[src/rtl/pipelined_adder.sv]
// Pipelined unsigned adder: WIDTH-bit a + b + cin, one CHUNK-wide slice per stage, valid/ready at both ends.
// Optional macro PIPELINED_ADDER_SAT_EN: the final stage forces sum to all ones when the carry-out is set.
module pipelined_adder #(
  parameter int WIDTH  = 16,
  parameter int STAGES = 4
) (
  input  logic             clk,
  input  logic             rst,
  input  logic             in_valid,
  output logic             in_ready,
  input  logic [WIDTH-1:0] a,
  input  logic [WIDTH-1:0] b,
  input  logic             cin,
  output logic             out_valid,
  input  logic             out_ready,
  output logic [WIDTH-1:0] sum,
  output logic             cout
);

  localparam int CHUNK = WIDTH / STAGES;

  // Finished sum slices enter at the top and shift down one chunk per stage;
  // pending operand bits shift down so the next slice to add always sits at bit 0.
  typedef struct packed {
    logic             valid;
    logic             carry;
    logic [WIDTH-1:0] sum;
    logic [WIDTH-1:0] a;
    logic [WIDTH-1:0] b;
  } stage_t;

  stage_t stage_q [STAGES];
  stage_t stage_d [STAGES];
  stage_t inStage;
  logic   advance;

  function automatic stage_t addSlice(input stage_t src);
    stage_t         res;
    logic [CHUNK:0] slice;
    slice     = {1'b0, src.a[CHUNK-1:0]} + {1'b0, src.b[CHUNK-1:0]} + {{CHUNK{1'b0}}, src.carry};
    res.valid = src.valid;
    res.carry = slice[CHUNK];
    res.sum   = (src.sum >> CHUNK) | (WIDTH'(slice[CHUNK-1:0]) << (WIDTH - CHUNK));
    res.a     = src.a >> CHUNK;
    res.b     = src.b >> CHUNK;
    return res;
  endfunction

  assign advance  = out_ready | ~stage_q[STAGES-1].valid;
  assign in_ready = advance;
  assign inStage  = '{valid: in_valid, carry: cin, sum: '0, a: a, b: b};

  always_comb begin
    stage_d = stage_q;
    if (advance) begin
      stage_d[0] = addSlice(inStage);
      for (int k = 1; k < STAGES; k++) begin
        stage_d[k] = addSlice(stage_q[k-1]);
      end
`ifdef PIPELINED_ADDER_SAT_EN
      if (stage_d[STAGES-1].carry) begin
        stage_d[STAGES-1].sum = '1;
      end
`endif
    end
  end

  always_ff @(posedge clk or posedge rst) begin
    if (rst) begin
      for (int k = 0; k < STAGES; k++) begin
        stage_q[k] <= '0;
      end
    end else begin
      stage_q <= stage_d;
    end
  end

  assign out_valid = stage_q[STAGES-1].valid;
  assign sum       = stage_q[STAGES-1].sum;
  assign cout      = stage_q[STAGES-1].carry;

endmodule

[config.mk]
export PLATFORM = asap7
export DESIGN_NAME = pipelined_adder
export DESIGN_NICKNAME = d
export VERILOG_FILES = /design/src/rtl/pipelined_adder.sv
export SDC_FILE = /design/constraint.sdc
export NUM_CORES = 1
export LEC_CHECK = 0
export BUFFER_PORTS_ARGS = -buffer_cell BUFx2_ASAP7_75t_R
export CAP_MARGIN = 15
export CELL_PAD_IN_SITES_DETAIL_PLACEMENT = 2
export CELL_PAD_IN_SITES_GLOBAL_PLACEMENT = 2
export CORE_MARGIN = 1
export CORE_UTILIZATION = 30
export CORNER = BC
export CTS_CLUSTER_DIAMETER = 50
export CTS_CLUSTER_SIZE = 8
export DETAILED_ROUTE_END_ITERATION = 16
export PLACE_DENSITY_LB_ADDON = 0.12
export SETUP_SLACK_MARGIN = 50.0
export SLEW_MARGIN = 20
export SYNTH_ARGS = -nofsm -noshare
export SYNTH_HDL_FRONTEND = slang
export SYNTH_SLANG_ARGS = --single-unit
[constraint.sdc]
# times in ps, capacitances in fF
create_clock -name clk -period 350 [get_ports clk]
set_clock_uncertainty 20 [all_clocks]
set_input_delay 17.5 -clock clk [delete_from_list [all_inputs] [get_ports clk]]
set_output_delay 17.5 -clock clk [all_outputs]
set_load 1 [all_outputs]
; ---- Word-level counts from Yosys, hierarchy flattened
; Index checks and enable logic that the tools add are counted.
[totals]
regBits = 108
input_bits = 37
output_inout_bits = 19
[classes]
add_sub_neg = 8
bitwise = 5
[op_table]
columns = op, n
row1 = 12-bit by 16-bit bitwise OR with 16-bit output, 3
row2 = 4-bit by 4-bit adder with 5-bit output, 4
row3 = 5-bit by 1-bit adder with 5-bit output, 4
row4 = 1-bit NOT, 1
row5 = 1-bit bitwise OR, 1

; ---- Depth between registers and ports, before layout
; Gate-level depths: netlist of run 1.
[logic_depth]
depth_word = 3
mapped_depth = 8

; ---- Worst setup path after synthesis of run 1
; Ideal clock, no wire load.
[synth_path]
kind = reg2reg
startpoint = register stage_q[116] (netlist bit)
endpoint = register stage_q[96] (netlist bit)
setup_time_ps = 14.7
arrival_time_ps = 175.5
required_ps = 315.3
setup_slack_ps = 139.8
path_stages_with_launch = 8
path_buffers = 0
period_less_slack_ps = 210.2
cell_sequence = DFFASRHQNx1 -> INVx1 -> FAx1 -> INVx1 -> FAx1 -> XOR2x2 -> XNOR2x2 -> OA21x2
[synth_between]
elab_chain_cells = 3
[synth_rtl]
columns = item, line
row1 = from (decl), 32  ; stage_t stage_q [STAGES];
row2 = from (signal assigned), 74  ; stage_q <= stage_d;
row3 = 4-bit by 4-bit adder with 5-bit output, 40  ; slice = {1'b0, src.a[CHUNK-1:0]} + {1'b0, src.b[CHUNK-1:0]} + {{CHUNK{1'b0}}, src.carry};
row4 = 5-bit by 1-bit adder with 5-bit output, 40
row5 = 12-bit by 16-bit bitwise OR with 16-bit output, 43  ; res.sum = (src.sum >> CHUNK) | (WIDTH'(slice[CHUNK-1:0]) << (WIDTH - CHUNK));
; Every way passes these cells.
; A chain may end at the register's enable or synchronous reset.

; ---- Worst setup path in the final report of run 1
[layout_path]
startpoint = register stage_q, in the netlist out_valid
endpoint = register stage_q[197] (netlist bit)
[layout_between]
elab_chain_cells = 2
[layout_rtl]
columns = item, line
row1 = 1-bit NOT, 49  ; assign advance = out_ready | ~stage_q[STAGES-1].valid;
row2 = 1-bit bitwise OR, 49
; Every way passes these cells.

==> results.cfg, run 1 <==
[floorplanning]
die_h_um = 16.9
initial_utilization = 0.307
core_region_area_um2 = 216
rows = 54
floorplan.die_area_um2 = 284
die_x_um = 16.9
io-pin-count = 56

[drt]
detail_route.first_pass.iterations = 3
routed_wire_length_per_instance_um = 1.65
m4_wire_length_um = 56
drc = 0
route.final.wire_length_mm = 1.29
wl_m2_um = 574
m3_length_um = 623
ant_nets = 0
dr_total_vias = 4324
first_iter_violations = 79
route.detailed.vias_per_inst = 5.52

[finish]
post_layout_nonfiller_instances = 783
area.sequential_um2 = 36.4
ant_diodes = 0
final_net_count = 715
filler_cell_count = 1315
syn2layout_area_growth_pct = 31.2
multi_input_area_um2 = 25.1
drive_above_1_share = 0.468

[pwr]
worst_ir_drop_vdd_uv = 4220
leakage_power_uw = 0.0416
power-per-cell-area_mw_per_mm2 = 22500

[sta]
fmax_mhz = 3540
hold_viol_final = 0
period_utilization = 0.808
report.final.slew_viol_count = 0
rsz0062_at_grt = false
holdWs_ps = 4.35
worst_case_headroom_to_the_max_slew_limit = 0.528
max_slew.worst_pin.slew_ps = 151
final.setup.tns_ps = 0
final.min_clock_period_ps = 283
final-setup-viol-count = 0

[setup_path]
regToRegStartpoint = out_valid
critPathArrivalTime_ps = 311
cp_cell_instances = NOR2x2 -> INVx3 -> BUFx3 -> OA211x2 -> OAI21x1 -> NAND3x1 -> BUFx2 -> BUFx2
reg2reg_slack_ps = 67
worst_r2r_path_depth = 8
crit_required_ps = 378
crit_path_max_incr_delay_ps = 60
crit_fanout = 45
crit_buf_inv = 4
crit_slowest_cell = DFFASRHQNx1_ASAP7_75t_R
r2r-end = stage_q[197]
critPathLaunchType = flip-flop
timing_worst_setup_path_type = flip-flop to flip-flop
crit_top_cell = BUFx2_ASAP7_75t_R
critPathCaptureType = flip-flop
cpLargestDelayFamily = buffers and inverters

[cts]
cts-htree-levels = 3
postCtsResizedCells = 0
cts_inserted_buffers = 9
ctsRootBufferMaster = BUFx4_ASAP7_75t_R
cts_num_sinks = 96
tritoncts_clock_tree = done
cts_max_path_buffers = 2
insertion_delay_to_the_later_sink_of_the_worst_skew_pair_ps = 49
clk_transition_reported_paths_ps = 22

[min_path]
timing.hold.worst.start = b[0]
min_to = stage_q[194]
worstHoldPathType = input port to flip-flop
hold_depth = 6

[placement]
dp_cells = 633
portBuffers = 55
dp.final_hpwl_um = 752
place_congestion = 0.526

[yosys]
synth_area_leaders = DFFASRHQNx1_ASAP7_75t_R, AOI21x1_ASAP7_75t_R, AND2x2_ASAP7_75t_R
yosysSeqAreaShare = 0.549
synth_top_area_frac = 0.549
syn_inst = 407
netlist_area_before_placement_um2 = 66.3
syn_avg_cell_area_um2 = 0.163
synth_cell_types = 23
ys.warnings.count = 1
ys_seq_elements = 96
ys.flop_type = DFFASRHQNx1_ASAP7_75t_R
yosys.area.top_type = DFFASRHQNx1_ASAP7_75t_R
postSynth.asyncResetShare = 1.00

[global_route]
maximum_number_of_pins_on_one_net_before_global_route_repair = 97
grt-ovfl-total = 0
first_global_vias = 4446
grt_pass1_wl_mm = 2.12
globalRouteTotalUtil = 0.0572

[outcome]
run_status = finished, final reports clean

[job]
max_cap_viol_count = 0
[logic make-up after synthesis]
| logic type | Yosys count | synth area share |
|---|---|---|
| xor+xnor | 15 | 0.0363 |
| other cells | 1 | 0.000660 |
| flops | 96 | 0.549 |
| simple gates | 100 | 0.134 |
| buf+inv | 75 | 0.0730 |
| compound gates | 97 | 0.152 |
| fa+ha+maj | 23 | 0.0543 |
[cell usage in the layout (no fill, tap or decap), types with 2 or more instances in the layout]
master and n:
NAND2x1_ASAP7_75t_R 33, MAJx2_ASAP7_75t_R 15, BUFx6f_ASAP7_75t_R 2, XOR2x2_ASAP7_75t_R 6, OR4x1_ASAP7_75t_R 2, FAx1_ASAP7_75t_R 8
TIEHIx1_ASAP7_75t_R 96, AND2x2_ASAP7_75t_R 40, INVx1_ASAP7_75t_R 36, DFFASRHQNx1_ASAP7_75t_R 96, XNOR2x2_ASAP7_75t_R 9, AO21x1_ASAP7_75t_R 26
OA21x2_ASAP7_75t_R 33, BUFx12_ASAP7_75t_R 4, BUFx4_ASAP7_75t_R 9, BUFx2_ASAP7_75t_R 186, AOI21x1_ASAP7_75t_R 36, BUFx3_ASAP7_75t_R 6
NOR2x1_ASAP7_75t_R 24
[area by class of cell]
type,count,share of cell area
inverters,38,0.0196
well taps,108,0.0362
repair buffers,193,0.165
multi-input cells,236,0.288
flip-flops and latches,96,0.419
clock buffers,14,0.0221
tie cells,96,0.0483
clock inverters,2,0.00218
[worst max path at each step]
| stage | from | end | slack, ps | cells after the start |
|---|---|---|---|---|
| final | out_valid | stage_q[197] | 67 | 8 |
| after global routing | out_valid | stage_q[197] | 53 | 8 |
| after floorplan | rst | cout | 137 | 1 |
| after detailed placement | out_valid | stage_q[197] | 90 | 6 |
| after CTS | out_valid | stage_q[197] | 64 | 8 |
| after global placement | out_valid | stage_q[197] | 91 | 6 |
[through the flow]
step / setup slack (ps) / cell area [µm²] / util / power [µW]
2_1_floorplan: 137 / 70.4 / - / 1540
3_3_place_gp: 90.8 / 75.0 / 0.348 / 1600
3_5_place_dp: 90.1 / 75.0 / 0.348 / 1610
4_1_cts: 64.1 / 86.4 / 0.401 / 1960
5_1_grt: 53.2 / 86.9 / 0.403 / 2030
6_report: 67.3 / 86.9 / 0.403 / 1960
[power breakdown]
part / switching [µW] / internal [µW] / total, µW
clock: 144 / 146 / 290
sequential: 133 / 669 / 802
combinational: 377 / 486 / 863
total: 654 / 1300 / 1960
[synthesized netlist by cell type, types with 2 or more instances]
cell type and n:
BUFx2_ASAP7_75t_R 23, BUFx4f_ASAP7_75t_R 3, AND2x2_ASAP7_75t_R 40, FAx1_ASAP7_75t_R 8, BUFx3_ASAP7_75t_R 8, MAJx2_ASAP7_75t_R 15, OR4x1_ASAP7_75t_R 2, NAND2x1_ASAP7_75t_R 33
OA21x2_ASAP7_75t_R 33, AO21x1_ASAP7_75t_R 26, XNOR2x2_ASAP7_75t_R 9, AOI21x1_ASAP7_75t_R 36, NOR2x1_ASAP7_75t_R 23, DFFASRHQNx1_ASAP7_75t_R 96, XOR2x2_ASAP7_75t_R 6, INVx1_ASAP7_75t_R 37
BUFx6f_ASAP7_75t_R 3
[routing by layer]
| metal | vias up | GRT usage | part of all wire |
|---|---|---|---|
| M3 | 110 | 0.112 | 0.48 |
| M7 | - | 0 | 0 |
| M6 | 0 | 0 | 0 |
| M5 | 0 | 0.0189 | 0.030 |
| M4 | 42 | 0.0154 | 0.043 |
| M1 | 1681 | - | - |
| M2 | 2491 | 0.134 | 0.44 |
[state kept, by name (all words and copies together) (netlist names)]
name / flops
cout: 1
out_valid: 1
stage_q: 78
sum: 16
[repair_timing]
item / in CTS / in global routing
setup buffers: 0 / 3
hold buffers: 128 / 2
hold endpoints to repair: 127 / 3
setup endpoints to repair: 0 / 2
[worst register-to-register path: stages, from the launching register on]
cell and delay [ps]:
DFFASRHQNx1_ASAP7_75t_R 60, NOR2x2_ASAP7_75t_R 26, INVx3_ASAP7_75t_R 12, BUFx3_ASAP7_75t_R 35
OA211x2_ASAP7_75t_R 86, OAI21x1_ASAP7_75t_R 8, NAND3x1_ASAP7_75t_R 8, BUFx2_ASAP7_75t_R 14
BUFx2_ASAP7_75t_R 12
(Power assumes the default switching activity.)
==> run 2: changes to the inputs <==
==> constraint.sdc (replaced) <==
# times in ps, capacitances in fF
create_clock -name clk -period 255 [get_ports clk]
set_clock_uncertainty 20 [all_clocks]
set_input_delay 12.75 -clock clk [delete_from_list [all_inputs] [get_ports clk]]
set_output_delay 12.75 -clock clk [all_outputs]
set_load 1 [all_outputs]
==> run 2 against run 1 <==
  * Clock-buffer cell count is 2 higher
  * Critical endpoint is now sum[14]
  * Combinational power is 43% higher
  * Setup slack worse by 29 ps
  * Die area stayed put
  * Sequential cell count stayed put
  * Sequential share of layout area is 1.4 points lower
  * First-iteration DRC count is 39% lower
  * Critical path type unchanged
  * Wire length is 7.0% higher
  * Via count is 1.9% higher
  * Critical path depth is 1 lower
  * Largest cell class unchanged
==> results.cfg, run 2 (synthesis gave the netlist of run 1 again) <==
[floorplanning]
core_region_area_um2 = 216
floorplan.die_area_um2 = 284
io-pin-count = 56
initial_utilization = 0.307
die_x_um = 16.9
rows = 54
die_h_um = 16.9

[pwr]
worst_ir_drop_vdd_uv = 5660
leakage_power_uw = 0.0439
power-per-cell-area_mw_per_mm2 = 30600

[setup_path]
critPathLaunchType = flip-flop
timing_worst_setup_path_type = flip-flop to flip-flop
regToRegStartpoint = stage_q[66]
worst_r2r_path_depth = 7
crit_required_ps = 271
crit_fanout = 2
r2r-end = sum[14]
critPathArrivalTime_ps = 232
critPathCaptureType = flip-flop
reg2reg_slack_ps = 39

[sta]
period_utilization = 0.848
hold_viol_final = 0
max_slew.worst_pin.slew_ps = 197
final.setup.tns_ps = 0
final.min_clock_period_ps = 216
fmax_mhz = 4620
worst_case_headroom_to_the_max_slew_limit = 0.385
holdWs_ps = 2.96
report.final.slew_viol_count = 0
final-setup-viol-count = 0
rsz0062_at_grt = true

[finish]
syn2layout_area_growth_pct = 35.7
mostFrequentLayoutCells = BUFx2_ASAP7_75t_R, DFFASRHQNx1_ASAP7_75t_R, TIEHIx1_ASAP7_75t_R
registers.top_by_ff_count = stage_q
final_net_count = 742
post_layout_nonfiller_instances = 810
largest_register_ff_count = 78
ant_diodes = 0
drive_above_1_share = 0.497
mostFrequentLayoutCell = BUFx2_ASAP7_75t_R

[drt]
route.detailed.vias_per_inst = 5.44
routed_wire_length_per_instance_um = 1.71
dr_total_vias = 4408
first_iter_violations = 48
ant_nets = 0
detail_route.first_pass.iterations = 3
route.final.wire_length_mm = 1.38
drc = 0

[outcome]
run_status = finished, final reports clean

[global_route]
grt-ovfl-total = 0
globalRouteTotalUtil = 0.0606
grt_pass1_wl_mm = 2.21
first_global_vias = 4546
maximum_number_of_pins_on_one_net_before_global_route_repair = 97

[cts]
cts_max_path_buffers = 2
cts_num_sinks = 96
clk_transition_reported_paths_ps = 21
cts_inserted_buffers = 9
tritoncts_clock_tree = done
cts-htree-levels = 3
ctsRootBufferMaster = BUFx4_ASAP7_75t_R
insertion_delay_to_the_later_sink_of_the_worst_skew_pair_ps = 49

[min_path]
hold_depth = 6
min_to = stage_q[156]
timing.hold.worst.start = b[10]
worstHoldPathType = input port to flip-flop

[job]
max_cap_viol_count = 0

[placement]
dp_cells = 637
portBuffers = 55
place_congestion = 0.520
dp.final_hpwl_um = 776
run 2: cell types whose count changed in the layout (fill, tap and decap cells not counted), moves of 3 or more:
cell                before  now
BUFx3_ASAP7_75t_R        6   10
BUFx2_ASAP7_75t_R      186  203
BUFx8_ASAP7_75t_R        0    3
BUFx6f_ASAP7_75t_R       2    6
INVx2_ASAP7_75t_R        1    6
INVx1_ASAP7_75t_R       36   31
run 2: worst max-delay path: stages (launching register included):
cell and delay (ps):
DFFASRHQNx1_ASAP7_75t_R 44, INVx2_ASAP7_75t_R 10, FAx1_ASAP7_75t_R 23, INVx1_ASAP7_75t_R 15, FAx1_ASAP7_75t_R 26, XOR2x2_ASAP7_75t_R 31, XNOR2x2_ASAP7_75t_R 20, OA21x2_ASAP7_75t_R 15
run 2: worst max path at each step:
stage                 start           to  slack (ps)
2_1_floorplan  stage_q[100]  stage_q[96]          47
3_3_place_gp    stage_q[50]      sum[14]          41
3_5_place_dp    stage_q[50]      sum[14]          38
4_1_cts         stage_q[50]      sum[14]          36
5_1_grt         stage_q[50]      sum[14]          31
6_report        stage_q[66]      sum[14]          39
run 2: area by class of cell:
class | count | area (µm²)
inverter | 38 | 1.82
fill | 1361 | 126
tie | 96 | 4.20
timing repair inverter | 1 | 0.0875
multi-input combinational | 235 | 25.0
clock buffer | 16 | 2.22
timing repair buffer | 220 | 17.1
sequential | 96 | 36.4
tap | 108 | 3.15
run 2: metrics by stage:
stage          power (µW)  worst slack [ps]  area [µm²]  utilization
6_report             2750              38.8        89.9        0.417
5_1_grt              2860              31.3        89.9        0.417
3_3_place_gp         2210              41.5        75.6        0.350
4_1_cts              2720              35.6        87.7        0.407
3_5_place_dp         2220              37.5        75.6        0.350
2_1_floorplan        2110              47.0        70.5            -
run 2: timing repair:
| item | CTS | global route |
|---|---|---|
| hold buffers | 132 | 15 |
| setup endpoints to repair | 8 | 12 |
| resized for setup | 5 | 9 |
| setup buffers | 2 | 7 |
| endpoints found under the hold margin | 153 | 13 |
| gates cloned | 1 | 0 |
| pin swaps | 6 | 7 |
run 2: report_power, final:
group | internal, µW | switching [µW] | leakage [µW]
logic | 706 | 527 | 0.0305
clock network | 221 | 187 | 0.00187
registers | 920 | 186 | 0.0116
run 2: layer usage:
layer	GRT usage	vias to the layer above	wire length (µm)	share of wire
M6	0	0	0	0
M7	0	-	0	0
M3	0.123	127	695	0.50
M4	0.0163	38	56	0.040
M5	0.0204	0	40	0.029
M1	-	1734	-	-
M2	0.136	2509	590	0.43
==> run 3: changes to the inputs <==
==> constraint.sdc (replaced) <==
# times in ps, capacitances in fF
create_clock -name clk -period 180 [get_ports clk]
set_clock_uncertainty 20 [all_clocks]
set_input_delay 9 -clock clk [delete_from_list [all_inputs] [get_ports clk]]
set_output_delay 9 -clock clk [all_outputs]
set_load 1 [all_outputs]
==> run 3 against run 2 <==
  * The flow now finishes with violations (negative hold slack, negative setup slack)
  * Combinational power up 94%
  * Sequential power rose by 48%
  * Non-clock buffer count increased by 68
  * Utilization up 6.9 points
  * Sequential cell count is the same
  * First-iteration DRC count rose by 19%
  * Worst hold slack worse by 14 ps
  * Global-route usage increased by 0.88 points
  * Clock power up 18%
  * Cell count increased by 8.3%
  * Largest cell class unchanged
==> results.cfg, run 3 (synthesis gave the netlist of run 1 again) <==
[sta]
finalWorstSetupSlack_ps = -32.2
period_utilization = 1.18
final-setup-viol-count = 93
holdWs_ps = -11.3
final.min_clock_period_ps = 212
hold_viol_final = 10
rsz0062_at_grt = true
max_slew.worst_pin.slew_ps = 72.6
report.final.slew_viol_count = 0
fmax_mhz = 4710
worst_case_headroom_to_the_max_slew_limit = 0.773

[setup_path]
worst_r2r_path_depth = 7
crit_required_ps = 197
critPathLaunchType = flip-flop
timing_worst_setup_path_type = flip-flop to flip-flop
crit_fanout = 2
regToRegStartpoint = stage_q[148]
critPathCaptureType = flip-flop
critPathArrivalTime_ps = 229
reg2reg_slack_ps = -32
critPathLaunch = stage_q[148]
timing.critical_path.to = stage_q[96]
r2r-end = stage_q[96]

[finish]
registers.top_by_ff_count = stage_q
mostFrequentLayoutCell = BUFx2_ASAP7_75t_R
filler_cell_count = 1376
largest_register_ff_count = 78
mostFrequentLayoutCells = BUFx2_ASAP7_75t_R, DFFASRHQNx1_ASAP7_75t_R, TIEHIx1_ASAP7_75t_R
ant_diodes = 0
final_net_count = 809
finalCoreUtilization = 0.486
drive_above_1_share = 0.602
syn2layout_area_growth_pct = 58.1

[floorplanning]
die_h_um = 16.9
rows = 54
die_x_um = 16.9
io-pin-count = 56
core_region_area_um2 = 216
floorplan.die_area_um2 = 284
initial_utilization = 0.307

[drt]
routed_wire_length_per_instance_um = 1.84
detail_route.first_pass.iterations = 3
dr_total_vias = 4771
ant_nets = 0
first_iter_violations = 57
drc = 0
route.final.wire_length_mm = 1.62
route.detailed.vias_per_inst = 5.44

[outcome]
run_status = complete, but fails checks
failed_checks = negative hold slack, negative setup slack

[cts]
cts_inserted_buffers = 9
ctsRootBufferMaster = BUFx4_ASAP7_75t_R
cts-htree-levels = 3
insertion_delay_to_the_later_sink_of_the_worst_skew_pair_ps = 49
cts_num_sinks = 96
cts_max_path_buffers = 2
tritoncts_clock_tree = done
clk_transition_reported_paths_ps = 21

[pwr]
leakage_power_uw = 0.0599
worst_ir_drop_vdd_uv = 11700
power-per-cell-area_mw_per_mm2 = 43000

[placement]
dp.final_hpwl_um = 875
portBuffers = 55
place_congestion = 0.518

[global_route]
globalRouteTotalUtil = 0.0694
grt-ovfl-total = 0
grt_pass1_wl_mm = 2.48
first_global_vias = 4713
maximum_number_of_pins_on_one_net_before_global_route_repair = 29

[job]
max_cap_viol_count = 0

[min_path]
worstHoldPathType = input port to flip-flop
[run 3: changes by cell type in the layout (fill, tap and decap cells not counted), moves of 7 or more]
cell	before	now
BUFx3_ASAP7_75t_R	10	61
AND2x2_ASAP7_75t_R	40	3
AND2x4_ASAP7_75t_R	0	37
NAND2x1_ASAP7_75t_R	33	7
NAND2x2_ASAP7_75t_R	0	26
BUFx12f_ASAP7_75t_R	1	22
NOR2x1_ASAP7_75t_R	23	4
NOR2x2_ASAP7_75t_R	1	20
BUFx2_ASAP7_75t_R	203	190
BUFx6f_ASAP7_75t_R	6	13
[run 3: timing repair]
item | in CTS | in global routing
endpoints found under the setup margin | 115 | 115
gates cloned | 4 | 5
hold endpoints to repair | 165 | 17
pin swaps | 6 | 7
resized for setup | 70 | 46
setup buffers | 22 | 15
hold buffers | 144 | 9
[run 3: how the worst min path moves through the flow]
| stage | start | to | depth (start not counted) |
|---|---|---|---|
| 5_1_grt | out_ready | stage_q[123] | 5 |
| 3_3_place_gp | b[12] | stage_q[158] | 2 |
| 4_1_cts | in_valid | stage_q[199] | 4 |
| 6_report | out_ready | stage_q[123] | 5 |
| 2_1_floorplan | b[4] | stage_q[150] | 1 |
| 3_5_place_dp | b[4] | stage_q[150] | 2 |
[run 3: cell type report]
type	instances	area [µm²]	share of cell area
tap	108	3.15	0.0301
clock inverter	4	0.321	0.00306
tie	96	4.20	0.0401
timing repair buffer	288	27.7	0.264
inverter	38	1.85	0.0177
sequential	96	36.4	0.347
multi-input combinational	235	29.8	0.284
clock buffer	12	1.40	0.0134
[run 3: power by group]
part	internal, µW	leakage [µW]	switching [µW]
registers	1300	0.0116	339
clock network	202	0.00134	281
logic	1480	0.0470	905
[run 3: critical path, cell delays in order (launching register included)]
cell and delay [ps]:
DFFASRHQNx1_ASAP7_75t_R 44, INVx1_ASAP7_75t_R 11, FAx1_ASAP7_75t_R 21, INVx1_ASAP7_75t_R 13
FAx1_ASAP7_75t_R 25, XOR2x2_ASAP7_75t_R 31, XNOR2x2_ASAP7_75t_R 20, OA21x2_ASAP7_75t_R 14
[run 3: per-layer routing]
| layer | GRT usage | routed length, µm | vias up |
|---|---|---|---|
| M7 | 0 | 0 | - |
| M6 | 0 | 0 | 0 |
| M5 | 0.0209 | 38 | 0 |
| M4 | 0.0165 | 51 | 38 |
| M3 | 0.142 | 835 | 98 |
| M2 | 0.158 | 692 | 2766 |
| M1 | - | - | 1869 |
[run 3: per-stage QoR]
step / setup TNS [ps] / setup slack (ps) / instances / instance area, µm² / power (µW)
global placement: -185 / -28.9 / 662 / 82.1 / 3450
floorplan: -136 / -24.8 / 502 / 76.6 / 3300
detailed placement: -210 / -32.0 / 662 / 82.1 / 3470
CTS: -308 / -33.1 / 848 / 99.8 / 4320
global route: -1598 / -38.9 / 877 / 105 / 4680
finish: -1073 / -32.2 / 877 / 105 / 4510
